This run uses the IHP SG13G2 PDK with a modified .lib file. The gates' delay, capacitance and power values were changed, so the results differ from those of the original IHP SG13G2. The other PDK files (.lef, .gds, wire RC) are unchanged.

--- config.mk ---
export PLATFORM = ihp-sg13g2
export DESIGN_NAME = unary_dot_accum
export DESIGN_NICKNAME = d
export VERILOG_FILES = /design/src/rtl/unary_dot_accum.sv
export SDC_FILE = /design/constraint.sdc
export NUM_CORES = 1
export LEC_CHECK = 0
export ABC_AREA = 1
export BUFFER_PORTS_ARGS = -buffer_cell sg13g2_buf_4
export CORE_MARGIN = 20
export CORE_UTILIZATION = 45
export DETAILED_ROUTE_END_ITERATION = 8
export LIB_FILES = /design/modified/sg13g2_stdcell_typ_1p20V_25C.lib
export PLACE_DENSITY_LB_ADDON = 0.08
export SYNTH_ARGS = -nofsm -noshare
export SYNTH_HDL_FRONTEND = slang
export SYNTH_SLANG_ARGS = --single-unit
--- constraint.sdc ---
create_clock -name clk -period 2.6 [get_ports clk]
set_clock_uncertainty 0.1 [all_clocks]
set_input_delay 0.39 -clock clk [delete_from_list [all_inputs] [get_ports clk]]
set_output_delay 0.39 -clock clk [all_outputs]
set_load 0.02 [all_outputs]
--- src/rtl/unary_dot_accum.sv ---
// -----------------------------------------------------------------------------
// unary_dot_accum
//
// Receive-side decoder for the unary product fabric. Each cycle the adder tree
// presents a popcount of the product lanes currently emitting a '1'. Summed
// over a run, these counts form the binary dot product. This block integrates
// the counts from launch until the fabric reports completion. A run that never
// completes is cut off after TIMEOUT counted cycles. The result saturates at
// 2^ACC_W-1 and is handed downstream over a valid/ready handshake.
//
// Ports
//   clk          clock
//   reset        synchronous, active-high reset
//   start        one-cycle launch pulse (coincident with in_rdy to the lanes)
//   count        per-cycle adder-tree sum
//   stream_done  fabric completion, all lanes finished
//   out_valid    result available
//   out_ready    downstream accepts the result
//   out_data     accumulated dot product
//   overflow     result saturated, qualified by out_valid
//   timeout      run ended by the cycle limit, qualified by out_valid
//   busy         high while accumulating or holding a result
// -----------------------------------------------------------------------------
module unary_dot_accum #(
   parameter int NUM_PRODS = 16,
   parameter int TREE_W    = $clog2(NUM_PRODS + 1),
   parameter int ACC_W     = 12,
   parameter int TIMEOUT   = 512,
   parameter int TMR_W     = $clog2(TIMEOUT + 1)
) (
   input  logic              clk,
   input  logic              reset,
   input  logic              start,
   input  logic [TREE_W-1:0] count,
   input  logic              stream_done,
   output logic              out_valid,
   input  logic              out_ready,
   output logic [ACC_W-1:0]  out_data,
   output logic              overflow,
   output logic              timeout,
   output logic              busy
);

   typedef enum logic [1:0] {
      S_IDLE  = 2'd0,
      S_ACCUM = 2'd1,
      S_HOLD  = 2'd2
   } state_t;

   localparam logic [ACC_W-1:0] ACC_MAX  = {ACC_W{1'b1}};
   localparam logic [TMR_W-1:0] TMR_LAST = TMR_W'(TIMEOUT - 1);

   state_t             state_q, state_d;
   logic [ACC_W-1:0]   acc_q, acc_d;
   logic [TMR_W-1:0]   timer_q, timer_d;
   logic               ovf_q, ovf_d;
   logic               tmo_q, tmo_d;
   logic               valid_q, valid_d;
   logic               busy_q, busy_d;
   logic [ACC_W:0]     sum;

   // One extra bit of headroom. The tree contributes far less than 2^ACC_W per
   // cycle, so the carry bit alone signals that the true sum passed the
   // maximum.
   assign sum = {1'b0, acc_q} + (ACC_W + 1)'(count);

   always_ff @(posedge clk) begin
      if (reset) begin
         state_q <= S_IDLE;
         acc_q   <= '0;
         timer_q <= '0;
         ovf_q   <= 1'b0;
         tmo_q   <= 1'b0;
         valid_q <= 1'b0;
         busy_q  <= 1'b0;
      end else begin
         state_q <= state_d;
         acc_q   <= acc_d;
         timer_q <= timer_d;
         ovf_q   <= ovf_d;
         tmo_q   <= tmo_d;
         valid_q <= valid_d;
         busy_q  <= busy_d;
      end
   end

   always_comb begin
      state_d = state_q;
      acc_d   = acc_q;
      timer_d = timer_q;
      ovf_d   = ovf_q;
      tmo_d   = tmo_q;
      valid_d = valid_q;
      busy_d  = busy_q;

      case (state_q)
         S_IDLE: begin
            if (start) begin
               acc_d   = '0;
               timer_d = '0;
               ovf_d   = 1'b0;
               tmo_d   = 1'b0;
               busy_d  = 1'b1;
               state_d = S_ACCUM;
            end
         end

         S_ACCUM: begin
            // The final cycle is counted too, whether it ends by completion
            // or by the cycle limit.
            timer_d = timer_q + 1'b1;
            if (sum[ACC_W]) begin
               acc_d = ACC_MAX;
               ovf_d = 1'b1;
            end else begin
               acc_d = sum[ACC_W-1:0];
            end
            if (stream_done) begin
               valid_d = 1'b1;
               state_d = S_HOLD;
            end else if (timer_q == TMR_LAST) begin
               tmo_d   = 1'b1;
               valid_d = 1'b1;
               state_d = S_HOLD;
            end
         end

         S_HOLD: begin
            // Result and flags stay frozen until accepted. A start that
            // arrives without acceptance is dropped.
            if (valid_q && out_ready) begin
               valid_d = 1'b0;
               if (start) begin
                  // Back-to-back run: the next count arrives the following
                  // cycle.
                  acc_d   = '0;
                  timer_d = '0;
                  ovf_d   = 1'b0;
                  tmo_d   = 1'b0;
                  state_d = S_ACCUM;
               end else begin
                  busy_d  = 1'b0;
                  state_d = S_IDLE;
               end
            end
         end

         default: begin
            state_d = S_IDLE;
            valid_d = 1'b0;
            busy_d  = 1'b0;
         end
      endcase
   end

   assign out_valid = valid_q;
   assign out_data  = acc_q;
   assign overflow  = ovf_q;
   assign timeout   = tmo_q;
   assign busy      = busy_q;

endmodule

--- ihp-sg13g2_excerpts/config.mk ---
# Excerpt of ihp-sg13g2/config.mk
# The design's config.mk overrides what is set with ?=.
export DONT_USE_CELLS += \
sg13g2_lgcp_1 \
sg13g2_sighold \
sg13g2_slgcp_1 \
sg13g2_dfrbp_2
export IO_PLACER_V ?= Metal2
export IO_PLACER_H ?= Metal3
export MIN_ROUTING_LAYER    ?= Metal2
export MAX_ROUTING_LAYER    ?= Metal5
--- ihp-sg13g2_excerpts/tech.lef ---
# Excerpt of ihp-sg13g2/lef/sg13g2_tech.lef
LAYER Metal2
  TYPE ROUTING ;
  DIRECTION VERTICAL ;
  PITCH 0.48 ;
  WIDTH 0.20 ;
END Metal2
LAYER Metal3
  TYPE ROUTING ;
  DIRECTION HORIZONTAL ;
  PITCH 0.42 ;
  WIDTH 0.20 ;
END Metal3
LAYER Metal4
  TYPE ROUTING ;
  DIRECTION VERTICAL ;
  PITCH 0.48 ;
  WIDTH 0.20 ;
END Metal4
LAYER Metal5
  TYPE ROUTING ;
  DIRECTION HORIZONTAL ;
  PITCH 0.42 ;
  WIDTH 0.20 ;
END Metal5
# Excerpt of ihp-sg13g2/lef/sg13g2_stdcell.lef
SITE CoreSite
  CLASS CORE ;
  SIZE 0.48 BY 3.78 ;
END CoreSite
--- ihp-sg13g2_excerpts/setRC.tcl ---
# Excerpt of ihp-sg13g2/setRC.tcl
# Resistance in kohm and capacitance in pF, per um of wire. Final timing uses extracted values instead.
set_layer_rc -layer Metal2 -resistance 2.53519E-03 -capacitance 1.69121E-04
set_layer_rc -layer Metal3 -resistance 1.54329E-03 -capacitance 1.82832E-04
set_layer_rc -layer Metal4 -resistance 6.31424E-04 -capacitance 1.66454E-04
set_layer_rc -layer Metal5 -resistance 6.84051E-04 -capacitance 8.57431E-05
set_wire_rc -signal -resistance 2.07259E-03 -capacitance 1.73072E-04
set_wire_rc -clock -resistance 2.48603E-03 -capacitance 1.44812E-04
--- ihp-sg13g2_excerpts/modified/cells.lib ---
/* Modified .lib (not the original IHP SG13G2 values) */
/* Excerpt of the modified library that the flow read. It holds, for a selection of cell families,
   the type with the most instances after synthesis of run 1. Some cells of the worst setup path
   after synthesis of run 1 are included. Delay tables are given for some arcs of that path, cut to
   the rows and columns near its slews and loads. The other tables are samples, cut to their first
   index points. Other cells, attributes and tables are omitted. */
/* /design/modified/sg13g2_stdcell_typ_1p20V_25C.lib (modified) */
library (sg13g2_stdcell_typ_1p20V_25C) {
  delay_model : table_lookup;
  capacitive_load_unit (1,pf);
  leakage_power_unit : "1pW";
  time_unit : "1ns";
  voltage_unit : "1V";
  input_threshold_pct_fall : 50;
  input_threshold_pct_rise : 50;
  nom_voltage : 1.2;
  output_threshold_pct_fall : 50;
  output_threshold_pct_rise : 50;
  slew_lower_threshold_pct_fall : 20;
  slew_lower_threshold_pct_rise : 20;
  slew_upper_threshold_pct_fall : 80;
  slew_upper_threshold_pct_rise : 80;
  power_lut_template (POWER_7x7ds1) {
    variable_1 : input_transition_time;
    variable_2 : total_output_net_capacitance;
  }
  lu_table_template (TIMING_DELAY_7x7ds1) {
    variable_1 : input_net_transition;
    variable_2 : total_output_net_capacitance;
  }
  power_lut_template (passive_POWER_7x1ds1) {
    variable_1 : input_transition_time;
  }
  cell (sg13g2_a21oi_1) {
    area : 9.072;
    cell_leakage_power : 46.9356;
    pin (Y) {
      direction : "output";
      function : "!((A1*A2)+B1)";
      max_capacitance : 0.3;
    }
    pin (A1) {
      direction : "input";
      capacitance : 0.00367698;
    }
    pin (A2) {
      direction : "input";
      capacitance : 0.00372038;
    }
    pin (B1) {
      direction : "input";
      capacitance : 0.00351151;
    }
  }
  cell (sg13g2_a21oi_2) {
    area : 14.5152;
    pin (Y) {
      direction : "output";
      function : "!((A1*A2)+B1)";
      max_capacitance : 0.6;
      timing () {
        related_pin : "A2";
        timing_sense : negative_unate;
        timing_type : combinational;
        cell_rise (TIMING_DELAY_7x7ds1) {
          index_1 ("0.0186, 0.0966, 0.174");
          index_2 ("0.001, 0.0468");
          values ( \
            "0.0382466, 0.139292", \
            "0.0589114, 0.164142", \
            "0.0709013, 0.185018" \
          );
        }
      }
    }
    pin (A1) {
      direction : "input";
      capacitance : 0.00709191;
    }
    pin (A2) {
      direction : "input";
      capacitance : 0.00741794;
    }
    pin (B1) {
      direction : "input";
      capacitance : 0.00688093;
    }
  }
  cell (sg13g2_buf_1) {
    area : 7.2576;
    cell_leakage_power : 46.3331;
    pin (X) {
      direction : "output";
      function : "A";
      max_capacitance : 0.3;
    }
    pin (A) {
      direction : "input";
      capacitance : 0.00192388;
    }
  }
  cell (sg13g2_buf_4) {
    area : 14.5152;
    pin (X) {
      direction : "output";
      function : "A";
      max_capacitance : 1.2;
      timing () {
        related_pin : "A";
        timing_sense : positive_unate;
        timing_type : combinational;
        cell_fall (TIMING_DELAY_7x7ds1) {
          index_1 ("0.0186, 0.0966, 0.174");
          index_2 ("0.001, 0.0936, 0.156");
          values ( \
            "0.0480823, 0.0975174, 0.124785", \
            "0.0768807, 0.127092, 0.154481", \
            "0.0958843, 0.147702, 0.175066" \
          );
        }
      }
    }
    pin (A) {
      direction : "input";
      capacitance : 0.00314683;
    }
  }
  cell (sg13g2_dfrbpq_1) {
    area : 48.9888;
    cell_leakage_power : 265.468;
    pin (Q) {
      direction : "output";
      function : "IQ";
      max_capacitance : 0.3;
      timing () {
        related_pin : "CLK";
        timing_sense : non_unate;
        timing_type : rising_edge;
        cell_rise (TIMING_DELAY_7x7ds1) {
          index_1 ("0.0186, 0.0966, 0.174");
          index_2 ("0.001, 0.0234, 0.039");
          values ( \
            "0.129739, 0.183891, 0.219844", \
            "0.160923, 0.215553, 0.251601", \
            "0.182228, 0.236757, 0.272797" \
          );
        }
      }
    }
    pin (CLK) {
      direction : "input";
      capacitance : 0.00326822;
      internal_power () {
        rise_power (passive_POWER_7x1ds1) {
          index_1 ("0.0186, 0.0966, 0.174");
          values ( \
            "0.0117096, 0.0113001, 0.0113281" \
          );
        }
      }
    }
    pin (D) {
      direction : "input";
      capacitance : 0.00167515;
    }
    pin (RESET_B) {
      direction : "input";
      capacitance : 0.00600226;
    }
    ff (IQ,IQN) {
      clear : "RESET_B'";
      clocked_on : "CLK";
      next_state : "D";
    }
  }
  cell (sg13g2_inv_1) {
    area : 5.4432;
    cell_leakage_power : 27.7214;
    pin (Y) {
      direction : "output";
      function : "!(A)";
      max_capacitance : 0.3;
      timing () {
        related_pin : "A";
        timing_sense : negative_unate;
        timing_type : combinational;
        cell_rise (TIMING_DELAY_7x7ds1) {
          index_1 ("0.0186, 0.0966, 0.174");
          index_2 ("0.001, 0.0234");
          values ( \
            "0.0183026, 0.0755582", \
            "0.0354517, 0.113367", \
            "0.0440188, 0.143317" \
          );
        }
      }
      internal_power () {
        related_pin : "A";
        rise_power (POWER_7x7ds1) {
          index_1 ("0.0186, 0.0966");
          index_2 ("0.001, 0.0234");
          values ( \
            "0.00236866, 0.00304595", \
            "0.00236796, 0.00266893" \
          );
        }
      }
    }
    pin (A) {
      direction : "input";
      capacitance : 0.00358431;
    }
  }
  cell (sg13g2_inv_2) {
    area : 7.2576;
    pin (Y) {
      direction : "output";
      function : "!(A)";
      max_capacitance : 0.6;
      timing () {
        related_pin : "A";
        timing_sense : negative_unate;
        timing_type : combinational;
        cell_rise (TIMING_DELAY_7x7ds1) {
          index_1 ("0.0186, 0.0966, 0.174");
          index_2 ("0.001, 0.0468");
          values ( \
            "0.0159148, 0.0750289", \
            "0.0299605, 0.112777", \
            "0.0367806, 0.142493" \
          );
        }
      }
    }
    pin (A) {
      direction : "input";
      capacitance : 0.0070936;
    }
  }
  cell (sg13g2_nand2_1) {
    area : 7.2576;
    cell_leakage_power : 36.5605;
    pin (Y) {
      direction : "output";
      function : "!(A*B)";
      max_capacitance : 0.3;
      timing () {
        related_pin : "A";
        timing_sense : negative_unate;
        timing_type : combinational;
        cell_rise (TIMING_DELAY_7x7ds1) {
          index_1 ("0.0186, 0.0966");
          index_2 ("0.001, 0.0234");
          values ( \
            "0.016357, 0.0625394", \
            "0.031468, 0.0932494" \
          );
        }
        cell_fall (TIMING_DELAY_7x7ds1) {
          index_1 ("0.0186, 0.0966");
          index_2 ("0.001, 0.0234, 0.039");
          values ( \
            "0.0217075, 0.0893822, 0.135276", \
            "0.0381105, 0.119231, 0.165727" \
          );
        }
      }
      timing () {
        related_pin : "B";
        timing_sense : negative_unate;
        timing_type : combinational;
        cell_fall (TIMING_DELAY_7x7ds1) {
          index_1 ("0.0186, 0.0966");
          index_2 ("0.001, 0.0234, 0.039");
          values ( \
            "0.0252438, 0.092286, 0.138138", \
            "0.04298, 0.118843, 0.16526" \
          );
        }
      }
      internal_power () {
        related_pin : "B";
        rise_power (POWER_7x7ds1) {
          index_1 ("0.0186, 0.0966");
          index_2 ("0.001, 0.0234, 0.039");
          values ( \
            "0.00264705, 0.00284726, 0.00281376", \
            "0.00244003, 0.00266253, 0.00266958" \
          );
        }
      }
    }
    pin (A) {
      direction : "input";
      capacitance : 0.00279935;
    }
    pin (B) {
      direction : "input";
      capacitance : 0.00288878;
    }
  }
  cell (sg13g2_nor2_1) {
    area : 7.2576;
    cell_leakage_power : 40.6325;
    pin (Y) {
      direction : "output";
      function : "!(A+B)";
      max_capacitance : 0.3;
      timing () {
        related_pin : "A";
        timing_sense : negative_unate;
        timing_type : combinational;
        cell_rise (TIMING_DELAY_7x7ds1) {
          index_1 ("0.0186, 0.0966, 0.174");
          index_2 ("0.001, 0.0234, 0.039");
          values ( \
            "0.0457232, 0.18848, 0.286339", \
            "0.0715156, 0.222404, 0.320592", \
            "0.0855301, 0.252004, 0.351444" \
          );
        }
      }
    }
    pin (A) {
      direction : "input";
      capacitance : 0.00343597;
    }
    pin (B) {
      direction : "input";
      capacitance : 0.00329854;
    }
  }
  cell (sg13g2_o21ai_1) {
    area : 9.072;
    cell_leakage_power : 75.984;
    pin (Y) {
      direction : "output";
      function : "!((A1+A2)*B1)";
      max_capacitance : 0.3;
      timing () {
        related_pin : "A1";
        timing_sense : negative_unate;
        timing_type : combinational;
        cell_rise (TIMING_DELAY_7x7ds1) {
          index_1 ("0.0186, 0.0966, 0.174");
          index_2 ("0.001, 0.0234, 0.039");
          values ( \
            "0.0601573, 0.201264, 0.297886", \
            "0.0858135, 0.230429, 0.327305", \
            "0.102496, 0.255389, 0.352619" \
          );
        }
      }
    }
    pin (A1) {
      direction : "input";
      capacitance : 0.00431558;
    }
    pin (A2) {
      direction : "input";
      capacitance : 0.00427597;
    }
    pin (B1) {
      direction : "input";
      capacitance : 0.00410833;
    }
  }
  cell (sg13g2_tiehi) {
    area : 7.2576;
    cell_leakage_power : 47.0335;
    pin (L_HI) {
      direction : "output";
      function : "1";
    }
  }
  cell (sg13g2_xor2_1) {
    area : 14.5152;
    cell_leakage_power : 151.55;
    pin (X) {
      direction : "output";
      function : "(A^B)";
      max_capacitance : 0.3;
      timing () {
        related_pin : "A";
        timing_sense : non_unate;
        timing_type : combinational;
        cell_rise (TIMING_DELAY_7x7ds1) {
          index_1 ("0.0186, 0.0966, 0.174");
          index_2 ("0.001, 0.0234, 0.039");
          values ( \
            "0.0675351, 0.219267, 0.323188", \
            "0.100441, 0.257332, 0.361591", \
            "0.120577, 0.289374, 0.394506" \
          );
        }
      }
    }
    pin (A) {
      direction : "input";
      capacitance : 0.00545801;
    }
    pin (B) {
      direction : "input";
      capacitance : 0.00487883;
    }
  }
}
Results with the modified .lib:
## Yosys cells after proc, flatten, opt, wreduce, memory -nomap -nowiden

Index checks and enable logic that the tools add are counted.

| storage, ports and cells | value |
|---|---|
| register bits after elaboration | 28 |
| word-level logic and storage cells | 59 |

| operators by class | value |
|---|---|
| bitwise operators | 2 |
| add/sub/neg operators | 2 |
| reductions and logical operators | 9 |
| mux-type cells | 29 |
| equal/unequal tests | 10 |

Operators by type and width:

| operator | number |
|---|---|
| $mux W12 | 3 |
| $pmux W12 S3 | 1 |
| $pmux W10 S3 | 1 |
| $mux W10 | 2 |
| $add A12 B5 Y13 | 1 |
| $mux W1 | 13 |
| $ne A2 B2 Y1 const B | 6 |
| $pmux W1 S3 | 4 |
| $add A10 B1 Y10 const B | 1 |
| $eq A10 B9 Y1 const B | 1 |
| $reduce_and A3 Y1 | 3 |
| $mux W2 | 4 |
| $reduce_and A4 Y1 | 2 |
| $pmux W2 S3 | 1 |
| $ne A3 B3 Y1 const B | 1 |
| $reduce_bool A3 Y1 | 1 |
| $eq A2 B1 Y1 const B | 1 |
| $eq A2 B2 Y1 const B | 1 |
| $logic_not A2 Y1 | 1 |
| $not A1 Y1 | 2 |
| $reduce_and A2 Y1 | 1 |
| $logic_and A1 B1 Y1 | 1 |

## Depth between registers and ports, before layout

Gate-level depths: netlist of run 1.

| depth | value |
|---|---|
| word-level depth | 4 |
| mapped depth | 18 |
| gate-level depth less buffers | 18 |

## Worst setup path after synthesis of run 1

No wires, ideal clock.

| timing path | value |
|---|---|
| path kind | input-to-reg |
| from | input port count[0] |
| to | register acc_q[8], in the netlist out_data[8] |
| buffers on the path | 1 |
| data arrival time | 1.271 ns |
| stages on the path | 17 |
| required time | 2.401 ns |
| setup slack | 1.130 ns |
| path through | nand2_1 inv_2 nand3_1 nand2_1 nand2_1 nand2_2 nand2_2 nand2_2 nand2_2 nand2_2 nand4_1 inv_1 nand3_1 inv_2 nand3_1 buf_4 a21oi_2 |

| between the ends | value |
|---|---|
| cells in the longest elaborated chain, start to end | 3 |

RTL lines:

| element | RTL line | RTL |
|---|---|---|
| from (decl) | 34 | `input logic [TREE_W-1:0] count,` |
| $add A12 B5 Y13 | 65 | `assign sum = {1'b0, acc_q} + (ACC_W + 1)'(count);` |
| $mux W12 | 112 | `if (sum[ACC_W]) begin` |
| $pmux W12 S3 | 96 | `case (state_q)` |
| to (signal assigned) | 70 | `acc_q <= '0;` |
| to (signal assigned) | 78 | `acc_q <= acc_d;` |
| to (decl) | 54 | `logic [ACC_W-1:0] acc_q, acc_d;` |

Every way passes these cells.
A chain may end at the register's enable or synchronous reset.

## Worst setup path in the final report of run 1

| timing path | value |
|---|---|
| from | input port count[2] |
| to | register acc_q[0], in the netlist out_data[0] |

The elaborated chain is that of the path after synthesis.

## Cells and area after synthesis of run 1, for the excerpt's cell types

Cells by type:

| library cell | number | total area (µm²) |
|---|---|---|
| nand2_1 | 44 | 319.3 |
| inv_1 | 37 | 201.4 |
| dfrbpq_1 | 28 | 1,371.7 |
| o21ai_1 | 21 | 190.5 |
| a21oi_1 | 19 | 172.4 |
| a21oi_2 | 10 | 145.2 |
| nor2_1 | 9 | 65.3 |
| buf_1 | 7 | 50.8 |
| xor2_1 | 3 | 43.5 |
| inv_2 | 2 | 14.5 |
| buf_4 | 1 | 14.5 |
| tiehi | 1 | 7.3 |
| other types (9) | 41 | 402.8 |
| all cells | 223 | 2,999.2 |

## Cell delays on the worst setup path before layout of run 1

No wires, ideal clock.

| start of the path | value |
|---|---|
| path kind | input-to-reg |
| arrival at the input port | 0.3900 ns |

Arc by arc:

| library cell | arc | edge in and out | input slew (ns) | load capacitance (pF) | arc delay (ns) |
|---|---|---|---|---|---|
| nand2_1 | B to Y | rise to fall | 0.0000 | 0.0070 | 0.0383 |
| inv_2 | A to Y | fall to rise | 0.0483 | 0.0098 | 0.0344 |
| nand3_1 | A to Y | rise to fall | 0.0291 | 0.0055 | 0.0541 |
| nand2_1 | A to Y | fall to rise | 0.0513 | 0.0109 | 0.0460 |
| nand2_1 | A to Y | rise to fall | 0.0456 | 0.0053 | 0.0414 |
| nand2_2 | A to Y | fall to rise | 0.0409 | 0.0136 | 0.0330 |
| nand2_2 | A to Y | rise to fall | 0.0324 | 0.0053 | 0.0298 |
| nand2_2 | A to Y | fall to rise | 0.0328 | 0.0136 | 0.0311 |
| nand2_2 | A to Y | rise to fall | 0.0324 | 0.0053 | 0.0298 |
| nand2_2 | A to Y | fall to rise | 0.0328 | 0.0174 | 0.0354 |
| nand4_1 | A to Y | rise to fall | 0.0378 | 0.0123 | 0.1115 |
| inv_1 | A to Y | fall to rise | 0.1285 | 0.0057 | 0.0570 |
| nand3_1 | A to Y | rise to fall | 0.0458 | 0.0135 | 0.0944 |
| inv_2 | A to Y | fall to rise | 0.1012 | 0.0056 | 0.0389 |
| nand3_1 | A to Y | rise to fall | 0.0306 | 0.0058 | 0.0556 |
| buf_4 | A to X | fall to fall | 0.0599 | 0.0717 | 0.1014 |
| a21oi_2 | A2 to Y | fall to rise | 0.0527 | 0.0017 | 0.0488 |

| end of the path | value |
|---|---|
| data arrival time | 1.2709 ns |
| required time | 2.4012 ns |
| setup slack | 1.1303 ns |

Results with the modified .lib:
==> results of run 1 <==
## critical path, delay by kind of cell
kind                      cells  cell delay [ns]
and+or+nand+nor               9             0.67
buffers and inverters         4             0.38
AOI/OAI and AO/OA             1             0.06
xor gates and xnor gates      1             0.17
## final timing paths
check / start / endpoint / slack (ns) / cells past startpoint
hold reg to reg: busy / busy / 0.14 / 2
hold / removal: busy / busy / 0.14 / 2
setup reg to reg: out_data[2] / out_data[0] / 0.95 / 14
setup / recovery: count[2] / out_data[0] / 0.87 / 15
## final cells by class
type / instances / area [sq um] / share of cell area, %
flip-flops and latches: 28 / 1370 / 37.7
multi-input cells: 147 / 1340 / 36.8
repair buffers: 35 / 435 / 12.0
inverters: 39 / 216 / 5.94
tie cells: 28 / 203 / 5.59
clock buffers: 5 / 72.6 / 2.00
## state kept, by name, indices dropped and copies added (netlist names)
signal and count:
timeout 1, out_valid 1, state_q 2, out_data 12
busy 1, overflow 1, timer_q 10
## cells by family (layout without fill, tap and decap cells)
family / after synthesis / after routing / share of synthesized area (%)
other: 1 / 28 / 0.242
XOR/XNOR: 3 / 3 / 1.45
AO/OA/AOI/OAI: 52 / 52 / 17.8
AND/OR/NAND/NOR: 92 / 92 / 25.3
flip-flops: 28 / 28 / 45.7
buffers and inverters: 47 / 79 / 9.38
## cells in the mapped netlist
cell / number / area, sq um
a21oi_2: 10 / 145
o21ai_1: 21 / 191
xor2_1: 3 / 43.5
nor3_1: 1 / 9.07
nand4_1: 5 / 54.4
inv_2: 2 / 14.5
nand2b_1: 5 / 45.4
nand3_1: 21 / 191
inv_1: 37 / 201
nand3b_1: 1 / 12.7
a21oi_1: 19 / 172
tiehi: 1 / 7.26
buf_4: 1 / 14.5
nor2b_1: 1 / 9.07
dfrbpq_1: 28 / 1370
a221oi_1: 1 / 14.5
a21o_1: 1 / 12.7
nor2_1: 9 / 65.3
buf_1: 7 / 50.8
nand2_1: 44 / 319
nand2_2: 5 / 54.4
## metal layers
metal / part of all wire [%] / vias to the layer above / wire length [microns] / global-route usage, %
Metal1: - / 830 / - / -
Metal2: 52 / 635 / 2670 / 12.9
Metal3: 47 / 20 / 2400 / 8.82
Metal4: 1.6 / 0 / 82 / 0
Metal5: 0 / - / 0 / 0
## per-stage QoR
step / power (W) / util, % / instance area [sq um]
floorplan: 0.000787 / - / 3200
global placement: 0.000850 / 58.1 / 3570
detailed placement: 0.000850 / 58.1 / 3570
CTS: 0.00104 / 59.3 / 3640
global route: 0.00107 / 59.3 / 3640
finish: 0.00103 / 59.3 / 3640
## power by group through the flow
| stage | clock (W) | combinational (W) | sequential [W] |
|---|---|---|---|
| global route | 0.000208 | 0.000192 | 0.000670 |
| detailed placement | 0 | 0.000175 | 0.000676 |
| CTS | 0.000191 | 0.000176 | 0.000668 |
| floorplan | 0 | 0.000104 | 0.000683 |
| finish | 0.000187 | 0.000174 | 0.000668 |
| global placement | 0 | 0.000175 | 0.000675 |
==> impl_metrics.env, run 1 <==
export IMPL_status="finished, final reports clean"
export IMPL_cts_resized=0
export IMPL_port_buffer_count=25
export IMPL_drv_slew=0
export IMPL_place_gp_congestion=0.484
export IMPL_switching_share_pct=20.7
export IMPL_ant_nets=0
export IMPL_period_share_pct=66.7
export IMPL_crit_chain="buf_4 -> xor2_1 -> nand2_1 -> nand2_2 -> nand2_2 -> nand2_2 -> nand2_2 -> nand2_2 -> nand4_1 -> inv_1 -> nand3_1 -> inv_2 -> nand3_1 -> buf_1 -> a21oi_2"
export IMPL_initial_utilization_pct=48.9
export IMPL_num_tap_cells=0
export IMPL_hold_path_class="flip-flop to flip-flop"
export IMPL_drt_total_wl_mm=5.15
export IMPL_maxSlewHeadroom_pct=91.2
export IMPL_final_nets=294
export IMPL_wl_per_cell_microns=18.2
export IMPL_rows=20
export IMPL_layout_commonest_cell="nand2_1"
export IMPL_n_antenna_cell=0
export IMPL_grt_max_degree=9
export IMPL_synth_cell_type_count=21
export IMPL_slowest_stage="buf_1"
export IMPL_setup_violations=0
export IMPL_tns_ns=0
export IMPL_vias=1485
export IMPL_drtPass1Iterations=4
export IMPL_clk_pin_slew_ns=0.04
export IMPL_fin_cells=282
export IMPL_core_sq_um=6130
export IMPL_grt_use_total_pct=5.30
export IMPL_synth_area_per_cell_sq_um=13.4
export IMPL_grt_setup_unrepaired="false"
export IMPL_crit_path_end_kind="flip-flop"
export IMPL_yosysWarnings=1
export IMPL_postCtsSetupBuffers=0
export IMPL_ctsHoldBuffers=0
export IMPL_fmax_ghz=0.577
export IMPL_cp_start_kind="input pin"
export IMPL_drv_fanout=0
export IMPL_cp_required_ns=2.55
export IMPL_ios=26
export IMPL_crit_fanout=7
export IMPL_cts_tree="done"
export IMPL_pre_cts_slack_ns=0.732
export IMPL_die_area_sq_um=14800
export IMPL_fp_dieW_microns=122
export IMPL_clockBufferDepth=2
export IMPL_seq_area_frac_synth_pct=45.7
export IMPL_clkSinkCount=28
export IMPL_dpl_hpwl_mm=4.02
export IMPL_grt_pass1_wl_mm=8.74
export IMPL_htreeDepth=2
export IMPL_vias_per_cell=5.27
export IMPL_fill_cells=340
export IMPL_antenna_found_initial=0
export IMPL_max_stage_delay_ns=0.20
export IMPL_area_growth_syn_to_layout_pct=21.3
export IMPL_setup_ws_ns=0.866
export IMPL_grt_overflow=0
export IMPL_whs_ns=0.138
export IMPL_power_density_nw_per_um2=283
export IMPL_seq_power_share_pct=64.9
export IMPL_clk_latency_ns=0.15
export IMPL_dp_cells=277
export IMPL_cts_root_buf="buf_4"
export IMPL_drive_gt1_share_pct=16.7
export IMPL_drt_iter0_markers=46
export IMPL_ys_ff_latch=28
export IMPL_maxCapViolCount=0
export IMPL_p_int_w=0.000816
export IMPL_route_detailed_drc=0
export IMPL_period_needed_ns=1.73
export IMPL_final_cell_mix="44 x nand2_1, 37 x inv_1, 30 x buf_4"
export IMPL_critPathArrivalTime_ns=1.69
export IMPL_p_clk_share_pct=18.1
export IMPL_p_switching_w=0.000213
export IMPL_die_h_microns=122
export IMPL_synth_cells=223
export IMPL_p_leak_nw=126
export IMPL_vdd_drop_max_uv=2400
export IMPL_pwr_share_comb_pct=17.0
export IMPL_cts_buffers=5
export IMPL_netlist_area_sq_um=3000
export IMPL_hold_viol=0
export IMPL_critPathKind="input pin to flip-flop"
export IMPL_tightest_slew_ns=0.221
export IMPL_path_common_cell="nand2_2"
export IMPL_first_global_vias=1548
(Power assumes the default switching activity.)
==> inputs of run 2 (changes only) <==
==> constraint.sdc (replaced) <==
create_clock -name clk -period 1.7 [get_ports clk]
set_clock_uncertainty 0.1 [all_clocks]
set_input_delay 0.255 -clock clk [delete_from_list [all_inputs] [get_ports clk]]
set_output_delay 0.255 -clock clk [all_outputs]
set_load 0.02 [all_outputs]
Results with the modified .lib:
==> run 2 against run 1 <==
  * Clock-buffer cell count did not move
  * Sequential share of layout area decreased by 0.30 points
  * Sequential power up 53%
  * Global-route usage about the same
  * Wire length is 0.29% lower
  * Worst setup slack worse by 0.59 ns
  * Register-to-register slack got worse by 0.67 ns
  * First-iteration DRC count rose by 52%
  * Critical path depth decreased by 1
  * Sequential cell count unchanged
  * Combinational power grew 55%
  * Final cell count up 1.4%
==> impl_metrics.env, run 2 (synthesis gave the netlist of run 1 again) <==
export IMPL_fin_cells=286
export IMPL_drt_total_wl_mm=5.13
export IMPL_drt_iter0_markers=70
export IMPL_dpl_hpwl_mm=4.11
export IMPL_critPathKind="flip-flop to flip-flop"
export IMPL_crit_path_end_kind="flip-flop"
export IMPL_ant_nets=0
export IMPL_grt_pass1_wl_mm=8.65
export IMPL_grt_overflow=0
export IMPL_crit_fanout=7
export IMPL_largest_reg_flops=12
export IMPL_htreeDepth=2
export IMPL_drv_fanout=0
export IMPL_top_usage_layer="Metal2"
export IMPL_vdd_drop_max_uv=2770
export IMPL_maxSlewHeadroom_pct=91.9
export IMPL_first_global_vias=1526
export IMPL_slowest_stage="xor2_1"
export IMPL_ios=26
export IMPL_grt_use_total_pct=5.27
export IMPL_max_stage_delay_ns=0.20
export IMPL_hold_path_class="flip-flop to flip-flop"
export IMPL_ctsHoldBuffers=0
export IMPL_p_switching_w=0.000325
export IMPL_postCtsSetupBuffers=0
export IMPL_grt_setup_unrepaired="false"
export IMPL_clk_latency_ns=0.15
export IMPL_p_leak_nw=120
export IMPL_cts_resized=0
export IMPL_n_antenna_cell=0
export IMPL_fill_cells=367
export IMPL_drive_gt1_share_pct=16.4
export IMPL_drtPass1Iterations=4
export IMPL_switching_share_pct=20.6
export IMPL_core_sq_um=6130
export IMPL_wl_per_cell_microns=17.9
export IMPL_metal3_usage_pct=8.69
export IMPL_drv_slew=0
export IMPL_rows=20
export IMPL_grt_max_degree=9
export IMPL_vias_per_cell=5.24
export IMPL_grtUsagemetal4_pct=0
export IMPL_initial_utilization_pct=48.9
export IMPL_port_buffer_count=25
export IMPL_tightest_slew_ns=0.204
export IMPL_crit_chain="xor2_1 -> nand2_1 -> nand2_2 -> nand2_2 -> nand2_2 -> nand2_2 -> nand2_2 -> nand4_1 -> inv_1 -> nand3_1 -> inv_2 -> nand3_1 -> buf_1 -> a21oi_2"
export IMPL_die_area_sq_um=14800
export IMPL_cp_start_kind="flip-flop"
export IMPL_period_share_pct=83.7
export IMPL_status="finished, final reports clean"
export IMPL_route_detailed_drc=0
export IMPL_clkSinkCount=28
export IMPL_power_density_nw_per_um2=429
export IMPL_layout_commonest_cell="nand2_1"
export IMPL_num_tap_cells=0
export IMPL_cpLargestDelayFamily="simple AND/OR/NAND/NOR gates"
export IMPL_p_clk_share_pct=18.0
export IMPL_seq_power_share_pct=64.9
export IMPL_cts_buffers=5
export IMPL_path_common_cell="nand2_2"
export IMPL_setup_violations=0
export IMPL_crit_buf_inv=3
export IMPL_vias=1500
export IMPL_clk_pin_slew_ns=0.04
export IMPL_antenna_found_initial=0
export IMPL_cts_tree="done"
export IMPL_critPathArrivalTime_ns=1.38
export IMPL_pwr_share_comb_pct=17.1
export IMPL_hold_viol=0
export IMPL_area_growth_syn_to_layout_pct=22.3
export IMPL_period_needed_ns=1.42
export IMPL_die_h_microns=122
export IMPL_use_metal2_pct=12.9
export IMPL_tns_ns=0
export IMPL_place_gp_congestion=0.484
export IMPL_clockBufferDepth=2
export IMPL_final_nets=298
export IMPL_final_cell_mix="44 x nand2_1, 37 x inv_1, 30 x buf_4"
export IMPL_maxCapViolCount=0
export IMPL_cp_required_ns=1.65
export IMPL_fp_dieW_microns=122
export IMPL_cts_root_buf="buf_4"
export IMPL_p_int_w=0.00125
export IMPL_fmax_ghz=0.703
export IMPL_dp_cells=281
run 2: cell count changes in the layout (fill, tap and decap cells not counted):
cell,previous run,this run
buf_1,10,14
run 2: area by class of cell:
| type | instances | area (sq um) | area share [%] |
|---|---|---|---|
| flip-flops and latches | 28 | 1370 | 37.4 |
| tie cells | 28 | 203 | 5.54 |
| multi-input cells | 147 | 1340 | 36.5 |
| repair buffers | 39 | 464 | 12.7 |
| clock buffers | 5 | 72.6 | 1.98 |
| inverters | 39 | 216 | 5.89 |
run 2: power by group through the flow:
stage | Sequential (W) | Clock [W] | Combinational (W)
floorplan | 0.00104 | 0 | 0.000160
global placement | 0.00103 | 0 | 0.000268
detailed placement | 0.00103 | 0 | 0.000270
CTS | 0.00102 | 0.000294 | 0.000271
global route | 0.00102 | 0.000313 | 0.000298
finish | 0.00102 | 0.000284 | 0.000269
run 2: metrics by stage:
step | setup WS, ns | total power [W] | util [%] | hold slack, ns | area (sq um)
after floorplan | 0.365 | 0.00120 | - | 0.119 | 3200
after global placement | 0.226 | 0.00130 | 58.6 | 0.135 | 3590
after global routing | 0.118 | 0.00164 | 59.8 | 0.145 | 3670
after detailed placement | 0.181 | 0.00130 | 58.6 | 0.133 | 3590
after CTS | 0.275 | 0.00159 | 59.8 | 0.143 | 3670
final | 0.277 | 0.00157 | 59.8 | 0.138 | 3670
run 2: path summary, 6_finish.rpt:
kind | startpoint | end | slack, ns | cells past startpoint
setup / recovery | out_data[2] | out_data[1] | 0.28 | 14
hold / removal | busy | busy | 0.14 | 2
setup reg to reg | out_data[2] | out_data[1] | 0.28 | 14
hold reg to reg | busy | busy | 0.14 | 2
run 2: worst register-to-register path: cells and delay by family (launching register included):
kind / cells / stage delay [ns]
compound gates: 1 / 0.06
flops: 1 / 0.19
xor+xnor: 1 / 0.20
simple gates: 9 / 0.52
buf+inv: 3 / 0.25
run 2: layer usage:
metal | wire [microns] | part of all wire (%)
Metal5 | 0 | 0
Metal2 | 2710 | 53
Metal4 | 60 | 1.2
Metal3 | 2370 | 46
==> inputs of run 3 (changes only) <==
==> constraint.sdc (replaced) <==
create_clock -name clk -period 1.2 [get_ports clk]
set_clock_uncertainty 0.1 [all_clocks]
set_input_delay 0.18 -clock clk [delete_from_list [all_inputs] [get_ports clk]]
set_output_delay 0.18 -clock clk [all_outputs]
set_load 0.02 [all_outputs]
Results with the modified .lib:
==> run 3 against run 2 <==
  * Critical path depth rose by 5
  * Wire length rose by 5.7%
  * Worst setup slack worse by 0.25 ns
  * Clock-buffer cell count rose by 3
  * Worst hold slack worse by 0.062 ns
  * Via count up 5.3%
  * Sequential power grew 42%
  * Power increased by 47%
  * Non-clock buffer count rose by 29
  * Combinational power is 57% higher
  * Critical path type unchanged
  * Largest cell class unchanged
  * Highest routed layer unchanged
==> impl_metrics.env, run 3 (synthesis gave the netlist of run 1 again) <==
export IMPL_htreeDepth=2
export IMPL_largest_reg_flops=12
export IMPL_die_h_microns=122
export IMPL_layout_commonest_cell="buf_1"
export IMPL_drtPass1Iterations=4
export IMPL_tightest_slew_ns=0.167
export IMPL_hold_path_class="input pin to flip-flop"
export IMPL_maxSlewHeadroom_pct=93.3
export IMPL_max_stage_delay_ns=0.18
export IMPL_clockBufferDepth=2
export IMPL_die_area_sq_um=14800
export IMPL_cpLargestDelayFamily="simple AND/OR/NAND/NOR gates"
export IMPL_setup_violations=0
export IMPL_port_buffer_count=25
export IMPL_initial_utilization_pct=48.9
export IMPL_vias_per_cell=4.97
export IMPL_dpl_hpwl_mm=4.31
export IMPL_grt_setup_unrepaired="true"
export IMPL_hold_viol=0
export IMPL_cts_root_buf="buf_4"
export IMPL_period_needed_ns=1.18
export IMPL_vias=1580
export IMPL_fp_dieW_microns=122
export IMPL_grt_max_degree=9
export IMPL_clk_pin_slew_ns=0.04
export IMPL_grt_use_total_pct=5.40
export IMPL_crit_fanout=4
export IMPL_path_common_cell="nand2_2"
export IMPL_fmax_ghz=0.849
export IMPL_fin_util_pct=64.5
export IMPL_final_nets=327
export IMPL_drv_fanout=0
export IMPL_fill_cells=340
export IMPL_critPathKind="flip-flop to flip-flop"
export IMPL_critPathArrivalTime_ns=1.14
export IMPL_wl_per_cell_microns=17.1
export IMPL_n_antenna_cell=0
export IMPL_first_global_vias=1608
export IMPL_period_share_pct=98.2
export IMPL_ctsHoldBuffers=0
export IMPL_num_tap_cells=0
export IMPL_cp_start_kind="flip-flop"
export IMPL_register_area_sq_um=1380
export IMPL_drt_total_wl_mm=5.42
export IMPL_clkSinkCount=28
export IMPL_cts_buffers=5
export IMPL_drv_slew=0
export IMPL_drive_gt1_share_pct=19.8
export IMPL_power_density_nw_per_um2=585
export IMPL_ant_nets=0
export IMPL_final_cell_mix="43 x buf_1, 40 x nand2_1, 36 x inv_1"
export IMPL_antenna_found_initial=0
export IMPL_grt_overflow=0
export IMPL_ios=26
export IMPL_route_detailed_drc=0
export IMPL_maxCapViolCount=0
export IMPL_clk_latency_ns=0.15
export IMPL_crit_buf_inv=5
export IMPL_cts_tree="done"
export IMPL_dp_cells=307
export IMPL_crit_path_end_kind="flip-flop"
export IMPL_slowest_stage="dfrbpq_2"
export IMPL_crit_chain="inv_2 -> nand2_2 -> nand3_1 -> nand2_1 -> nand2_1 -> nand2_2 -> nand2_2 -> nand2_2 -> nand2_2 -> nand2_2 -> nand4_1 -> inv_1 -> nand3_1 -> inv_2 -> nand3_1 -> buf_2 -> nand3_1 -> nand2_1 -> inv_1"
export IMPL_core_sq_um=6130
export IMPL_area_growth_syn_to_layout_pct=31.8
export IMPL_status="finished, final reports clean"
export IMPL_p_leak_nw=107
export IMPL_cp_required_ns=1.16
export IMPL_rows=20
export IMPL_fin_cells=318
export IMPL_grt_pass1_wl_mm=8.96
export IMPL_multi_input_area_sq_um=1370
export IMPL_vdd_drop_max_uv=8820
export IMPL_place_gp_congestion=0.483
export IMPL_drt_iter0_markers=35
[run 3: changes by cell type in the layout (fill, tap and decap cells not counted), sizes merged]
cell | previous run | this run
buf | 44 | 76
[run 3: worst paths after layout]
path                    start           to  slack [ns]  cells after the start
setup / recovery  out_data[1]  out_data[9]        0.02                     19
hold / removal          start         busy        0.08                      3
setup reg to reg  out_data[1]  out_data[9]        0.02                     19
hold reg to reg          busy         busy        0.14                      2
[run 3: stage by stage]
| step | hold slack, ns | setup WS (ns) | setup TNS [ns] | total power (W) | instance area [sq um] |
|---|---|---|---|---|---|
| 3_5_place_dp | 0.131 | -0.0586 | -0.451 | 0.00188 | 3790 |
| 6_report | 0.0758 | 0.0221 | 0 | 0.00231 | 3950 |
| 3_3_place_gp | 0.131 | -0.0330 | -0.189 | 0.00188 | 3790 |
| 5_1_grt | 0.0635 | -0.0728 | -0.625 | 0.00241 | 3950 |
| 4_1_cts | 0.0709 | 0.00450 | 0 | 0.00232 | 3890 |
| 2_1_floorplan | 0.119 | -0.0706 | -0.727 | 0.00171 | 3210 |
[run 3: worst min-delay path, cell delays in order]
cell and delay, ns:
buf_4 0.05, nand2_1 0.03, a21oi_1 0.04
[run 3: layout make-up]
type / instances / area share [%]
clock buffer: 8 / 2.39
inverter: 39 / 5.51
multi-input combinational: 147 / 34.7
sequential: 28 / 34.9
tie: 28 / 5.14
timing repair buffer: 68 / 17.3
[run 3: per-layer routing]
layer	track usage (%)	wire, microns	up-vias
Metal5	0	0	-
Metal4	0	42	0
Metal3	8.74	2360	12
Metal2	13.4	3020	668
Metal1	-	-	900
[run 3: timing repair]
| item | in CTS | in global routing |
|---|---|---|
| setup buffers | 0 | 4 |
| pin swaps | 0 | 1 |
| gates resized for setup | 1 | 11 |
| endpoints found under the setup margin | 2 | 17 |
[run 3: report_power, final]
part           switching, W  total, W  internal [W]
clock network      0.000216  0.000443      0.000227
registers         0.0000335   0.00145       0.00141
logic              0.000227  0.000423      0.000196
